### src/rtl/register_e1of4_pkg.sv
// Shared definitions for the e1of4 register sequencer: command encodings, FSM states,
// and the 16-bit Fibonacci LFSR used when REG_SEQ_LFSR_EN is defined.
package register_e1of4_pkg;

    localparam logic [1:0] CTRL_READ  = 2'b00;
    localparam logic [1:0] CTRL_WRITE = 2'b01;
    localparam logic [1:0] CTRL_RW    = 2'b10;

    typedef enum logic [2:0] {
        ST_IDLE,
        ST_SETUP,
        ST_GO_HI,
        ST_GO_LO,
        ST_DRAIN,
        ST_DONE
    } seq_state_e;

    // x^16 + x^14 + x^13 + x^11 + 1, shifting right: feedback taps are bits 0, 2, 3, 5.
    localparam logic [15:0] LFSR_SEED = 16'hACE1;
    localparam logic [15:0] LFSR_TAPS = 16'h002D;

    function automatic logic [15:0] lfsr_next(input logic [15:0] s);
        return {^(s & LFSR_TAPS), s[15:1]};
    endfunction

    function automatic logic [15:0] sat_inc(input logic [15:0] v);
        return (v == 16'hFFFF) ? v : v + 16'd1;
    endfunction

endpackage

### src/rtl/register_e1of4_expfifo.sv
// Expected-read FIFO: holds shadow values awaiting comparison with received data.
// A pop in the same cycle lets a push proceed even when full.
module register_e1of4_expfifo #(
    parameter int DW    = 2,
    parameter int DEPTH = 4
) (
    input  logic          clk_i,
    input  logic          rst_i,
    input  logic          clr_i,
    input  logic          push_i,
    input  logic          pop_i,
    input  logic [DW-1:0] wdata_i,
    output logic [DW-1:0] rdata_o,
    output logic          full_o,
    output logic          empty_o
);
    localparam int AW = $clog2(DEPTH);
    localparam logic [AW:0] FULL_CNT = (AW+1)'(DEPTH);

    logic [DW-1:0] mem_q [DEPTH];
    logic [AW-1:0] wr_ptr_q, rd_ptr_q;
    logic [AW:0]   cnt_q;
    logic          do_push, do_pop;

    assign empty_o = (cnt_q == '0);
    assign full_o  = (cnt_q == FULL_CNT);
    assign do_pop  = pop_i && !empty_o;
    assign do_push = push_i && (!full_o || do_pop);
    assign rdata_o = mem_q[rd_ptr_q];

    always_ff @(posedge clk_i) begin
        if (rst_i || clr_i) begin
            wr_ptr_q <= '0;
            rd_ptr_q <= '0;
            cnt_q    <= '0;
        end else begin
            if (do_push) wr_ptr_q <= wr_ptr_q + AW'(1);
            if (do_pop)  rd_ptr_q <= rd_ptr_q + AW'(1);
            case ({do_push, do_pop})
                2'b10:   cnt_q <= cnt_q + (AW+1)'(1);
                2'b01:   cnt_q <= cnt_q - (AW+1)'(1);
                default: ;
            endcase
        end
    end

    always_ff @(posedge clk_i) begin
        if (do_push) mem_q[wr_ptr_q] <= wdata_i;
    end

endmodule

### src/rtl/register_e1of4_sequencer.sv
// Drives READ/WRITE/READ+WRITE tokens over a 4-phase handshake and checks returned reads
// against a shadow register. Define REG_SEQ_LFSR_EN for LFSR commands (then DW <= 16).
module register_e1of4_sequencer
    import register_e1of4_pkg::*;
#(
    parameter int            DW        = 2,
    parameter int            NO_TOKENS = 16,
    parameter int            EXP_DEPTH = 4,
    parameter logic [DW-1:0] INIT_VAL  = '0,
    parameter int            TIMEOUT   = 1024
) (
    input  logic          CLK,
    input  logic          RESET,
    input  logic          start,
    output logic          busy,
    output logic          done,
    output logic [DW-1:0] cmd_data,
    output logic [1:0]    cmd_ctrl,
    output logic          cmd_go,
    input  logic          cmd_ack,
    input  logic [DW-1:0] rx_data,
    input  logic          rx_valid,
    output logic [15:0]   tx_count,
    output logic [15:0]   rx_count,
    output logic [15:0]   err_count,
    output logic          error,
    output logic          timeout,
    output logic [2:0]    dbg_state_o
);
    localparam int TW = $clog2(TIMEOUT + 1);

    seq_state_e    state_q, state_d;
    logic          ack_s1_q, ack_s2_q, rxv_s1_q, rxv_s2_q, rxv_s3_q;
    logic          ack_sync, rx_edge, run_start, load, issue, tmo_hit;
    logic [DW-1:0] gen_data, cmd_data_q, shadow_q, fifo_rdata;
    logic [1:0]    gen_ctrl, cmd_ctrl_q;
    logic          cmd_go_q, fifo_full, fifo_empty, error_q, timeout_q;
    logic [15:0]   tx_count_q, rx_count_q, err_count_q;
    logic [TW-1:0] tmr_q;

    // Synchronisers stay un-reset so a RESET never makes a high ack look low.
    always_ff @(posedge CLK) begin
        ack_s1_q <= cmd_ack;
        ack_s2_q <= ack_s1_q;
        rxv_s1_q <= rx_valid;
        rxv_s2_q <= rxv_s1_q;
        rxv_s3_q <= rxv_s2_q;
    end

    assign ack_sync  = ack_s2_q;
    assign rx_edge   = rxv_s2_q && !rxv_s3_q;
    assign run_start = start && (state_q == ST_IDLE || state_q == ST_DONE);

`ifdef REG_SEQ_LFSR_EN
    logic [15:0] lfsr_q, lfsr_nx;
    assign lfsr_nx  = lfsr_next(lfsr_q);
    assign gen_ctrl = (lfsr_q[1:0] == 2'b11) ? CTRL_READ : lfsr_q[1:0];
    assign gen_data = lfsr_nx[DW-1:0];

    always_ff @(posedge CLK) begin
        if (RESET)      lfsr_q <= LFSR_SEED;
        else if (issue) lfsr_q <= lfsr_nx;
    end
`else
    logic [2:0] idx_q;
    always_comb begin
        gen_ctrl = CTRL_READ;
        gen_data = '0;
        case (idx_q)
            3'd1:    begin gen_ctrl = CTRL_WRITE; gen_data = '1; end
            3'd3:    gen_ctrl = CTRL_WRITE;
            default: ;
        endcase
    end

    always_ff @(posedge CLK) begin
        if (RESET)      idx_q <= '0;
        else if (issue) idx_q <= (idx_q == 3'd4) ? 3'd0 : idx_q + 3'd1;
    end
`endif

    always_ff @(posedge CLK) begin
        if (RESET) state_q <= ST_IDLE;
        else       state_q <= state_d;
    end

    always_comb begin
        state_d = state_q;
        load    = 1'b0;
        issue   = 1'b0;
        tmo_hit = 1'b0;
        case (state_q)
            ST_IDLE:  if (start) state_d = ST_SETUP;
            ST_SETUP: if (!ack_sync && (gen_ctrl == CTRL_WRITE || !fifo_full || rx_edge)) begin
                load    = 1'b1;
                state_d = ST_GO_HI;
            end
            ST_GO_HI: if (ack_sync) begin
                issue   = 1'b1;
                state_d = ST_GO_LO;
            end
            ST_GO_LO: if (!ack_sync)
                state_d = (tx_count_q == 16'(NO_TOKENS)) ? ST_DRAIN : ST_SETUP;
            ST_DRAIN: if (fifo_empty) begin
                state_d = ST_DONE;
            end else if (tmr_q == TW'(TIMEOUT - 1)) begin
                tmo_hit = 1'b1;
                state_d = ST_DONE;
            end
            ST_DONE:  if (start) state_d = ST_SETUP;
            default:  state_d = ST_IDLE;
        endcase
    end

    // Command fields are registered a cycle before go rises and held until the next SETUP.
    always_ff @(posedge CLK) begin
        if (RESET) begin
            cmd_data_q <= '0;
            cmd_ctrl_q <= CTRL_READ;
            cmd_go_q   <= 1'b0;
            shadow_q   <= INIT_VAL;
        end else begin
            cmd_go_q <= (state_q == ST_GO_HI);
            if (load) begin
                cmd_data_q <= gen_data;
                cmd_ctrl_q <= gen_ctrl;
            end
            if (issue && cmd_ctrl_q != CTRL_READ) shadow_q <= cmd_data_q;
        end
    end

    always_ff @(posedge CLK) begin
        if (RESET || state_q != ST_DRAIN) tmr_q <= '0;
        else                              tmr_q <= tmr_q + TW'(1);
    end

    always_ff @(posedge CLK) begin
        if (RESET || run_start) begin
            tx_count_q  <= '0;
            rx_count_q  <= '0;
            err_count_q <= '0;
            error_q     <= 1'b0;
            timeout_q   <= 1'b0;
        end else begin
            if (issue) tx_count_q <= sat_inc(tx_count_q);
            if (rx_edge) begin
                rx_count_q <= sat_inc(rx_count_q);
                if (fifo_empty || rx_data != fifo_rdata) begin
                    err_count_q <= sat_inc(err_count_q);
                    error_q     <= 1'b1;
                end
            end
            if (tmo_hit) begin
                timeout_q <= 1'b1;
                error_q   <= 1'b1;
            end
        end
    end

    register_e1of4_expfifo #(.DW(DW), .DEPTH(EXP_DEPTH)) u_expfifo (
        .clk_i   (CLK),
        .rst_i   (RESET),
        .clr_i   (run_start),
        .push_i  (issue && cmd_ctrl_q != CTRL_WRITE),
        .pop_i   (rx_edge && !run_start),
        .wdata_i (shadow_q),
        .rdata_o (fifo_rdata),
        .full_o  (fifo_full),
        .empty_o (fifo_empty)
    );

    assign busy        = (state_q != ST_IDLE) && (state_q != ST_DONE);
    assign done        = (state_q == ST_DONE);
    assign cmd_data    = cmd_data_q;
    assign cmd_ctrl    = cmd_ctrl_q;
    assign cmd_go      = cmd_go_q;
    assign tx_count    = tx_count_q;
    assign rx_count    = rx_count_q;
    assign err_count   = err_count_q;
    assign error       = error_q;
    assign timeout     = timeout_q;
    assign dbg_state_o = state_q;

endmodule

### config.mk
export PLATFORM = asap7
export DESIGN_NAME = register_e1of4_sequencer
export DESIGN_NICKNAME = d
export VERILOG_FILES = /design/src/rtl/register_e1of4_pkg.sv /design/src/rtl/register_e1of4_expfifo.sv /design/src/rtl/register_e1of4_sequencer.sv
export SDC_FILE = /design/constraint.sdc
export NUM_CORES = 1
export LEC_CHECK = 0
export ABC_AREA = 1
export BUFFER_PORTS_ARGS = -buffer_cell BUFx2_ASAP7_75t_R
export CORE_MARGIN = 2
export CORE_UTILIZATION = 38
export CORNER = BC
export DETAILED_ROUTE_END_ITERATION = 10
export PLACE_DENSITY = 0.55
export SLEW_MARGIN = 20
export SYNTH_ARGS = -nofsm -noshare
export SYNTH_HDL_FRONTEND = slang
export SYNTH_SLANG_ARGS = --single-unit
### constraint.sdc
# times in ps, capacitances in fF
create_clock -name CLK -period 600 [get_ports CLK]
set_input_delay 30 -clock CLK [delete_from_list [all_inputs] [get_ports CLK]]
set_output_delay 30 -clock CLK [all_outputs]
set_load 1 [all_outputs]
; Word level (Yosys, flattened, before mapping)
; Memories as Yosys holds them, arrays and structs flattened. A register that Yosys moved wholly into a read port is not among the register bits.
; Index checks and enable logic that the tools add are counted.
[totals]
register_bits = 86
latchBits = 0
ramBits = 8
rom_bits = 0
inputBits = 7
output_inout_bits = 60
word_cells = 120
memories = 1
[op_classes]
add_sub_neg = 9
mul = 0
div_mod_pow = 0
magnitude_cmp = 0
eq_ne = 26
shift = 0
n_mux = 26
bitwise = 3
reduce_logical = 35
[memory_table]
columns = memory, depth, word_bits, read_ports, rd_clocked_by_memory_dff, wr, line_no
row1 = u_expfifo.mem_q, 4, 2, 1, 1, 1, register_e1of4_expfifo.sv:20  ; logic [DW-1:0] mem_q [DEPTH];
[op_table]
columns = cell, n
row1 = $add 16x1->16 const B, 3
row2 = $eq 16x16->1 const B, 3
row3 = $mux 3, 8
row4 = $eq 16x5->1 const B, 1
row5 = $pmux 3 s5, 1
row6 = $mux 1, 13
row7 = $eq 3x3->1 const B, 4
row8 = $add 11x1->11 const B, 1
row9 = $eq 11x10->1 const B, 1
row10 = $eq 3x2->1 const B, 3
row11 = $logic_and 1x1->1, 9
row12 = $ne 3x3->1 const B, 3
row13 = $reduce_bool 2->1, 4
row14 = $logic_or 1x1->1, 7
row15 = $add 3x1->3 const B, 2
row16 = $eq 3x1->1 const B, 2
row17 = $logic_not 3->1, 2
row18 = $mux 2, 3
row19 = $ne 2x2->1 const B, 3
row20 = $pmux 3 s2, 1
row21 = $reduce_and 2->1, 3
row22 = $logic_not 1->1, 5
row23 = $reduce_and 5->1, 1
row24 = $add 2x1->2 const B, 2
row25 = other kinds (9), 14

; Depth between registers and ports, before layout
; Gate-level depths: netlist of the first run.
[logic_depth]
ltp_word = 10
ltp_mapped = 10
ltp_nobuf = 10

; Modules after synthesis
; Synthesis of the first run repeated with hierarchy kept, for this count alone.
[unflattened]
hier_cells = 648
area_unflattened_um2 = 77.901
[by_module_without_submodules]
columns = module, n_inst, cells_each, area_per_inst_um2, seq_area_each_um2
row1 = register_e1of4_sequencer, 1, 552, 65.668, 22.162
row2 = register_e1of4_expfifo, 1, 96, 12.233, 4.957

; Worst setup path before layout of the first run
; Ideal clock, no wire load.
[synth_timing]
kind = register to register
startpoint = register rx_count_q[0], in the netlist rx_count[0]
endpoint = register rx_count_q[11], in the netlist rx_count[11]
setup_ps = 15.0
arrival_time_ps = 193.0
required_ps = 585.0
setup_slack_ps = 392.0
path_stages_with_launch = 10
n_path_buf = 0
period_less_slack_ps = 208.0
path_cell_list = DFFHQNx1 NOR2x2 AND2x4 NAND2x2 NOR2x2 NAND2x2 OAI21x1 NOR2x2 NOR2x1 AND2x2
[synth_between]
elab_chain_cells = 3
elab_cells_between_ends = 4
classes_between = 1 x add/sub / 1 x eq/ne / 1 x bitwise / 1 x reduce/logical
[synth_rtl]
columns = element, line_no
row1 = start: declaration, register_e1of4_sequencer.sv:38  ; logic [15:0] tx_count_q, rx_count_q, err_count_q;
row2 = start signal: assignment, register_e1of4_sequencer.sv:147  ; rx_count_q <= sat_inc(rx_count_q);
row3 = branches (longest 3 deep; another with $add 16x1->16), -
; Several ways; the timed one is not identified.
; A chain may end at the register's enable or synchronous reset.

; Worst setup path after layout of the first run
[layout_timing]
startpoint = register state_q[0], in the netlist dbg_state_o[0]
endpoint = register u_expfifo.wr_ptr_q[0]
[layout_between]
elab_chain_cells = 8
elab_cells_between_ends = 13
classes_between = 2 x eq/ne / 1 x mux / 10 x reduce/logical
[layout_rtl]
columns = element, line_no
row1 = start: declaration, register_e1of4_sequencer.sv:32  ; seq_state_e state_q, state_d;
row2 = start signal: assignment, register_e1of4_sequencer.sv:84  ; else state_q <= state_d;
row3 = $eq 3x3->1 or $logic_not 3->1 (tied branches), register_e1of4_sequencer.sv:52  ; assign run_start = start && (state_q == ST_IDLE || state_q == ST_DONE);
row4 = $logic_or 1x1->1, register_e1of4_sequencer.sv:52
row5 = $logic_and 1x1->1, register_e1of4_sequencer.sv:52
row6 = $logic_not 1->1, register_e1of4_sequencer.sv:165  ; .pop_i (rx_edge && !run_start),
row7 = $logic_and 1x1->1, register_e1of4_sequencer.sv:165
row8 = $logic_and 1x1->1, register_e1of4_expfifo.sv:27  ; assign do_pop = pop_i && !empty_o;
row9 = $logic_or 1x1->1, register_e1of4_expfifo.sv:28  ; assign do_push = push_i && (!full_o || do_pop);
row10 = $logic_and 1x1->1, register_e1of4_expfifo.sv:28
row11 = end signal: assignment, register_e1of4_expfifo.sv:37  ; if (do_push) wr_ptr_q <= wr_ptr_q + AW'(1);
row12 = end: declaration, register_e1of4_expfifo.sv:21  ; logic [AW-1:0] wr_ptr_q, rd_ptr_q;
; Several ways; a longest one is shown, not always the timed one.

==> flow_summary.ini, run 1 <==
[floorplan]
die_w_um = 18.2
core_area_um2 = 194
die_h_um = 18.2
start_util_pct = 39.3
core.rowCount = 51
pin_count = 67
dieArea_um2 = 330

[sta]
slew_viol_final = 0
final.setup.tns_ps = 0
period_minus_slack_ps = 321
slew_headroom_pct = 34.9
skew_ps = 4.00
fmax_mhz = 3120
fin_crit_sh_pct = 53.5
setup-violations-final = 0
rsz0062_at_grt = no
worstMarginPinSlew_ps = 208
hold_viol = 0

[power_and_ir_drop]
leakagePower_nw = 51.8
pwr_density_cell_nw_per_um2 = 6160
vdd_drop_max_uv = 1600

[worst_setup_path]
crit_required_ps = 641
endpoint_kind = flop
crit_type = reg2reg
cp_data_arrival_time_ps = 362
start_kind = flop
crit_fanout = 35

[run]
drv_cap = 0

[cts]
cts-root-buf = BUFx4
cts_tree = built
clock_path_buffers = 2
clkTransAtPathRegs_ps = 21
numCtsBuffers = 9
clock_latency_ps = 49
ctsResizeCount = 0
cts_max_level = 3
clock-sinks = 89

[synthesis]
synthCells = 629
ys.flop_type = DFFHQNx1
ys_seq_area_share_pct = 34.0
synth_area_um2 = 76.3
synthDistinctLibCells = 31
ys_seq_elements = 89
synth_nets = 636
syn_avg_cell_area_um2 = 0.121
synthArstFlopShare_pct = 0
ys.warnings.count = 1

[detailed_routing]
antenna_left = 0
m4_length_um = 92
viasPerCell = 6.18
drt_first_iter_violations = 86
wl_um = 1380
m2Wirelength_um = 595
drtPass1Iterations = 3
drc = 0
vias = 4953
wl_m3_um = 656
routedWlPerCell_um = 1.73

[finish]
drive_gt1_share_pct = 25.8
fin_cells = 801
area.growth.synth_to_final_pct = 11.5
antennaDiodeCount = 0
fin_nets = 701
n_fill_cell = 1012
final_core_util_pct = 43.8

[global_routing]
grt_max_degree = 36
grt-ovfl-total = 0
track_usage_pct = 5.22
grt_pass1_wl_um = 2280
grt_pass1_vias = 4782

[placement]
dp_hpwl_um = 1060
numPlacedInstances = 779
gp_congestion = 0.545
port_buffers = 65

[worst_hold_path]
min_path_type = in2reg

[run_status]
status = finished clean
## repair_timing
item	CTS	global route
endpoints found under the setup margin	0	0
hold endpoints to repair	6	0
hold buffers	6	0
setup buffers	0	0
## flip-flops by register name, indices dropped and copies added, names as in the netlist, 3 cells and up, named ones only
name             cells
tx_count            16
tmr_q               11
u_expfifo.mem_q      4
err_count           16
rx_count            16
u_expfifo.cnt_q      3
dbg_state_o          3
idx_q                3
## area by class of cell
type                       instances  area, µm²  share of cell area (%)
multi-input combinational        409       43.6                    51.3
tap                              102       2.97                    3.50
timing repair buffer              73       5.64                    6.64
clock inverter                     3      0.248                   0.292
sequential                        89       26.0                    30.5
tie                                1     0.0437                  0.0515
inverter                         111       5.00                    5.88
clock buffer                      13       1.57                    1.85
## critical path, cell delays in order, from the launching register on
cell      delay [ps]
DFFHQNx1          61
NAND2x2           23
NOR2x1            14
OAI21x1           18
AND2x2            52
INVx2             81
NOR2x1            17
OA21x2            18
## cell usage after synthesis (8+ instances only)
cell	instances	area share, %
INVx1	103	5.9
DFFHQNx1	89	34
NOR2x1	80	9.2
NAND2x1	62	7.1
AOI21x1	46	7.0
AO21x1	37	4.2
OAI21x1	29	4.4
NAND3x1	28	5.9
AND3x1	24	2.8
AND2x2	23	2.6
XOR2x2	20	4.2
OA21x2	17	2.3
BUFx2	13	1.2
NAND2x2	8	1.5
NOR2x2	8	1.5
## stage by stage
stage / hold WS [ps] / area (µm²) / power [mW] / setup WS [ps]
after floorplan: 20.8 / 76.3 / 0.371 / 392
after global placement: 29.0 / 82.3 / 0.383 / 284
after detailed placement: 28.6 / 82.7 / 0.385 / 277
after CTS: 1.06 / 85.0 / 0.529 / 279
after global routing: 0.0843 / 85.0 / 0.541 / 264
final: 2.35 / 85.0 / 0.524 / 279
## cells by family after synthesis
family	Yosys count	synth area share (%)
buffers and inverters	130	8.79
other	1	0.0574
flip-flops	89	34.0
XOR/XNOR	20	4.21
AND/OR/NAND/NOR	254	33.9
AO/OA/AOI/OAI	135	19.0
## layer usage
layer	global-route usage, %	share of wire, %
M7	0	0
M3	10.2	47
M6	0	0
M2	11.8	43
M5	1.07	2.8
M4	2.43	6.6
## layout by cell type, fill, tap and decap left out, types with 2 or more instances in the layout
| master | netlist | layout |
|---|---|---|
| NOR2x1 | 80 | 80 |
| OA211x2 | 3 | 3 |
| XOR2x2 | 20 | 20 |
| NAND2x1 | 62 | 62 |
| BUFx2 | 13 | 72 |
| AND3x1 | 24 | 24 |
| AND2x2 | 23 | 23 |
| OR4x1 | 6 | 6 |
| AO21x1 | 37 | 37 |
| NOR2x2 | 8 | 8 |
| AOI21x1 | 46 | 46 |
| OA21x2 | 17 | 17 |
| DFFHQNx1 | 89 | 89 |
| BUFx4 | 0 | 9 |
| INVx3 | 0 | 2 |
| OR3x1 | 2 | 2 |
| OAI21x1 | 29 | 29 |
| BUFx12 | 0 | 4 |
| INVx1 | 103 | 103 |
| INVx2 | 7 | 7 |
| NOR3x1 | 2 | 2 |
| AND4x1 | 7 | 7 |
| AND2x4 | 2 | 2 |
| NAND2x2 | 8 | 8 |
| NAND3x1 | 28 | 28 |
## path summary, 6_finish.rpt
path / startpoint / endpoint / slack [ps] / cells past startpoint
worst min register to register: ack_s1_q$_DFF_P_ / ack_s2_q$_DFF_P_ / 29 / 1
worst max register to register: dbg_state_o[0]$_SDFFE_PP0P_ / u_expfifo.wr_ptr_q[0]$_SDFFE_PP0P_ / 279 / 7
worst min-delay path: cmd_ack / ack_s1_q$_DFF_P_ / 2 / 3
worst max-delay path: dbg_state_o[0]$_SDFFE_PP0P_ / u_expfifo.wr_ptr_q[0]$_SDFFE_PP0P_ / 279 / 7
## power breakdown
part | internal [mW] | switching [mW] | total, mW
combinational | 0.0474 | 0.0795 | 0.127
sequential | 0.237 | 0.0121 | 0.249
clock | 0.0676 | 0.0806 | 0.148
total | 0.352 | 0.172 | 0.524
No activity file was read; power rests on OpenSTA's default activity.
==> run 2: changes to the inputs <==
==> constraint.sdc (replaced) <==
# times in ps, capacitances in fF
create_clock -name CLK -period 330 [get_ports CLK]
set_input_delay 16.5 -clock CLK [delete_from_list [all_inputs] [get_ports CLK]]
set_output_delay 16.5 -clock CLK [all_outputs]
set_load 1 [all_outputs]
==> flow_summary.ini, run 2 (synthesized netlist as in run 1, its figures left out) <==
[worst_hold_path]
min_path_type = in2reg

[finish]
regArea_um2 = 26.0
final_core_util_pct = 44.4
fin_nets = 709
antennaDiodeCount = 0
mostFrequentLayoutCells = 103 x INVx1, 89 x DFFHQNx1, 80 x NOR2x1
final_common_cell = INVx1
n_fill_cell = 1009
area.growth.synth_to_final_pct = 12.9
multiInputGateArea_um2 = 43.6
design_area_um2 = 86.1
drive_gt1_share_pct = 26.6

[power_and_ir_drop]
power_mw = 1.04
vdd_drop_max_uv = 3580
pwr_density_cell_nw_per_um2 = 12000
leakagePower_nw = 52.9

[worst_setup_path]
cp_top_family = simple AND/OR/NAND/NOR gates
rrSetupSlack_ps = 83
path_common_cell = NOR2x1
endpoint_kind = flop
worstSetupPathDepth = 9
crit_type = reg2reg
cp-startpoint = tx_count[0]$_SDFFE_PP0P_
cp_slowest_stage_delay_ps = 57
start_kind = flop
rr_startpoint = tx_count[0]$_SDFFE_PP0P_
cp_data_arrival_time_ps = 295
worst_path_max_delay_cell = DFFHQNx1
critPathBufInv = 0
crit_fanout = 14
reg2reg_depth = 9
critical_path.cell_chain = NOR2x2 > NAND2x2 > NOR2x1 > NAND3x1 > NOR2x1 > AOI21x1 > NAND2x1 > NAND2x1 > NOR2x1
r2r-end = tx_count[7]$_SDFFE_PP0P_
crit_path_end = tx_count[7]$_SDFFE_PP0P_
crit_required_ps = 378

[detailed_routing]
drtPass1Iterations = 3
drc = 0
antenna_left = 0
wl_um = 1390
routedWlPerCell_um = 1.72
drt_first_iter_violations = 118
viasPerCell = 6.19
vias = 5008

[sta]
period_minus_slack_ps = 247
fmax_mhz = 4050
skew_ps = 3.12
hold_viol = 0
slew_viol_final = 0
slew_headroom_pct = 55.7
rsz0062_at_grt = no
fin_crit_sh_pct = 74.8
worstMarginPinSlew_ps = 142
setup-violations-final = 0
final.setup.tns_ps = 0

[global_routing]
grt_max_degree = 32
globalRoutem4Util_pct = 2.59
use_m3_pct = 10.3
grt_busiest_layer = M2
m2_usage_pct = 11.7
track_usage_pct = 5.30
grt_pass1_vias = 4817
grt_pass1_wl_um = 2300
grt-ovfl-total = 0

[floorplan]
die_w_um = 18.2
core.rowCount = 51
dieArea_um2 = 330
die_h_um = 18.2
start_util_pct = 39.3
core_area_um2 = 194
pin_count = 67

[cts]
cts_max_level = 3
cts_tree = built
clkTransAtPathRegs_ps = 22
numCtsBuffers = 9
clock_latency_ps = 49
clock-sinks = 89
ctsResizeCount = 0
clock_path_buffers = 2
cts-root-buf = BUFx4

[run_status]
status = finished clean

[run]
drv_cap = 0

[placement]
port_buffers = 65
dpl-instance-area_um2 = 82.6
gp_congestion = 0.536
dp_hpwl_um = 1060
-- run 2: cell types whose count changed in the layout (fill, tap and decap cells not counted) --
cell / previous run / this run
BUFx24: 0 / 3
BUFx2: 72 / 77
BUFx12: 4 / 0
BUFx3: 0 / 4
-- run 2: area by class of cell --
type / count / area share (%)
repair buffers: 81 / 6.93
clock buffers: 13 / 2.73
inverters: 111 / 5.81
clock inverters: 3 / 0.288
multi-input cells: 409 / 50.6
well taps: 102 / 3.45
flip-flops and latches: 89 / 30.1
tie cells: 1 / 0.0508
-- run 2: where the power goes --
part	total, mW	internal, mW	switching (mW)
Clock	0.351	0.198	0.152
Sequential	0.452	0.430	0.0220
Combinational	0.234	0.0880	0.146
-- run 2: worst min-delay path by stage --
| stage | startpoint | end | cells after the start |
|---|---|---|---|
| 4_1_cts | start | flop | 5 |
| 2_1_floorplan | cmd_ack | ack_s1_q$_DFF_P_ | 0 |
| 6_report | start | u_expfifo.rd_ptr_q[0]$_SDFFE_PP0P_ | 5 |
| 5_1_grt | start | flop | 5 |
| 3_3_place_gp | rx_valid | rxv_s1_q$_DFF_P_ | 1 |
| 3_5_place_dp | rx_valid | rxv_s1_q$_DFF_P_ | 1 |
-- run 2: metrics by stage --
stage / hold WS [ps] / cells / setup WS (ps)
after floorplan: 7.30 / 629 / 122
after global placement: 18.4 / 781 / 82.9
after detailed placement: 18.4 / 781 / 83.0
after CTS: 6.72 / 809 / 82.8
after global routing: 7.42 / 809 / 73.5
final: 8.51 / 809 / 83.2
-- run 2: repair_timing --
item,in CTS,in global routing
endpoints found under the setup margin,0,0
setup buffers,0,0
endpoints found under the hold margin,6,0
hold buffers,12,0
-- run 2: layer usage --
layer / routed length [µm] / vias up
M6: 0 / 0
M5: 39 / 0
M7: 0 / -
M1: - / 2128
M3: 649 / 150
M2: 601 / 2688
M4: 102 / 42
-- run 2: worst register-to-register path, delay by kind of cell (launching register included) --
kind | cells | stage delay, ps
and+or+nand+nor | 8 | 142
DFF | 1 | 57
AOI/OAI and AO/OA | 1 | 47
==> run 3: changes to the inputs <==
==> constraint.sdc (replaced) <==
# times in ps, capacitances in fF
create_clock -name CLK -period 240 [get_ports CLK]
set_input_delay 12 -clock CLK [delete_from_list [all_inputs] [get_ports CLK]]
set_output_delay 12 -clock CLK [all_outputs]
set_load 1 [all_outputs]
==> flow_summary.ini, run 3 (synthesized netlist as in run 1, its figures left out) <==
[power_and_ir_drop]
vdd_drop_max_uv = 4200
leakagePower_nw = 54.1
pwr_density_cell_nw_per_um2 = 14800

[worst_setup_path]
crit_type = reg2reg
cp_slowest_stage_delay_ps = 50
crit_required_ps = 275
critical_path.cell_chain = NOR2x2 > AND2x4 > NAND2x2 > NOR2x2 > NAND2x2 > OAI21x1 > NOR2x2 > NAND2x1 > AOI21x1
crit_fanout = 9
reg2reg_depth = 9
cp_top_family = simple AND/OR/NAND/NOR gates
worst_path_max_delay_cell = DFFHQNx1
critPathBufInv = 0
start_kind = flop
cp_data_arrival_time_ps = 254
worstSetupPathDepth = 9
path_common_cell = NOR2x2
endpoint_kind = flop

[finish]
drive_gt1_share_pct = 28.0
fin_nets = 725
n_fill_cell = 1032
area.growth.synth_to_final_pct = 13.5
final_common_cell = INVx1
mostFrequentLayoutCells = 103 x INVx1, 89 x DFFHQNx1, 81 x BUFx2
antennaDiodeCount = 0

[floorplan]
start_util_pct = 39.3
die_h_um = 18.2
core_area_um2 = 194
core.rowCount = 51
dieArea_um2 = 330
die_w_um = 18.2
pin_count = 67

[cts]
postCtsSetupRepairBufs = 0
cts_max_level = 3
cts_hold_repair.buffers = 12
numCtsBuffers = 9
clock_path_buffers = 2
clock_latency_ps = 47
cts-root-buf = BUFx4
cts_tree = built
clkTransAtPathRegs_ps = 19
ctsResizeCount = 0
clock-sinks = 89

[detailed_routing]
antenna_left = 0
drt_first_iter_violations = 75
drc = 0
routedWlPerCell_um = 1.74
wl_um = 1430
drtPass1Iterations = 4
vias = 5063
viasPerCell = 6.15

[sta]
skew_ps = 2.86
fmax_mhz = 4560
slew_headroom_pct = 73.0
fin_crit_sh_pct = 91.3
final.setup.tns_ps = 0
worstMarginPinSlew_ps = 86.4
setup-violations-final = 0
rsz0062_at_grt = no
period_minus_slack_ps = 219
holdWs_ps = 6.41
slew_viol_final = 0
hold_viol = 0

[placement]
gp_congestion = 0.548
dp_hpwl_um = 1120
port_buffers = 65

[global_routing]
grt_pass1_wl_um = 2320
track_usage_pct = 5.39
grt-ovfl-total = 0
grt_pass1_vias = 4896
grt_max_degree = 32

[worst_hold_path]
min_path_type = in2reg
hold-path-cell-count = 5

[run_status]
status = finished clean

[run]
drv_cap = 0
## run 3: worst register-to-register path: cells and delay by family (launching register included)
kind / cells / stage delay, ps
flip-flops: 1 / 50
AND/OR/NAND/NOR: 7 / 117
AO/OA/AOI/OAI: 2 / 39
## run 3: layout make-up
type | instances | area [µm²] | area share, %
well taps | 102 | 2.97 | 3.44
repair buffers | 97 | 7.60 | 8.77
multi-input cells | 409 | 43.6 | 50.3
flip-flops and latches | 89 | 26.0 | 30.0
inverters | 111 | 5.00 | 5.78
tie cells | 1 | 0.0437 | 0.0505
clock buffers | 14 | 1.44 | 1.67
## run 3: metal layers
layer  vias up  GRT usage [%]  wire length (µm)
M1        2158              -                 -
M2        2708           12.2               612
M3         153           10.5               676
M4          44           1.93                96
M5           0           1.65                44
M6           0              0                 0
M7           -              0                 0
## run 3: path summary, 6_finish.rpt
check	startpoint	endpoint	slack [ps]
worst max-delay path	rx_count[0]$_SDFFE_PP0P_	rx_count[15]$_SDFFE_PP0P_	21
worst min-delay path	start	dbg_state_o[1]$_SDFFE_PP0P_	6
worst max register to register	rx_count[0]$_SDFFE_PP0P_	rx_count[15]$_SDFFE_PP0P_	21
worst min register to register	ack_s1_q$_DFF_P_	ack_s2_q$_DFF_P_	28
## run 3: power breakdown
group          total (mW)  switching (mW)  internal, mW
Combinational       0.346           0.212         0.134
Sequential          0.616          0.0235         0.592
Clock               0.320           0.181         0.139
Total                1.28           0.416         0.866
## run 3: per-stage QoR
step / cells / setup slack [ps] / cell area, µm² / utilization (%) / total power [mW]
final: 823 / 20.8 / 86.6 / 44.6 / 1.28
after detailed placement: 797 / 18.7 / 84.3 / 43.4 / 0.982
after CTS: 823 / 20.6 / 86.6 / 44.6 / 1.29
after global placement: 797 / 22.6 / 84.3 / 43.4 / 0.980
after floorplan: 629 / 32.0 / 76.3 / - / 0.928
after global routing: 823 / 11.2 / 86.6 / 44.6 / 1.33
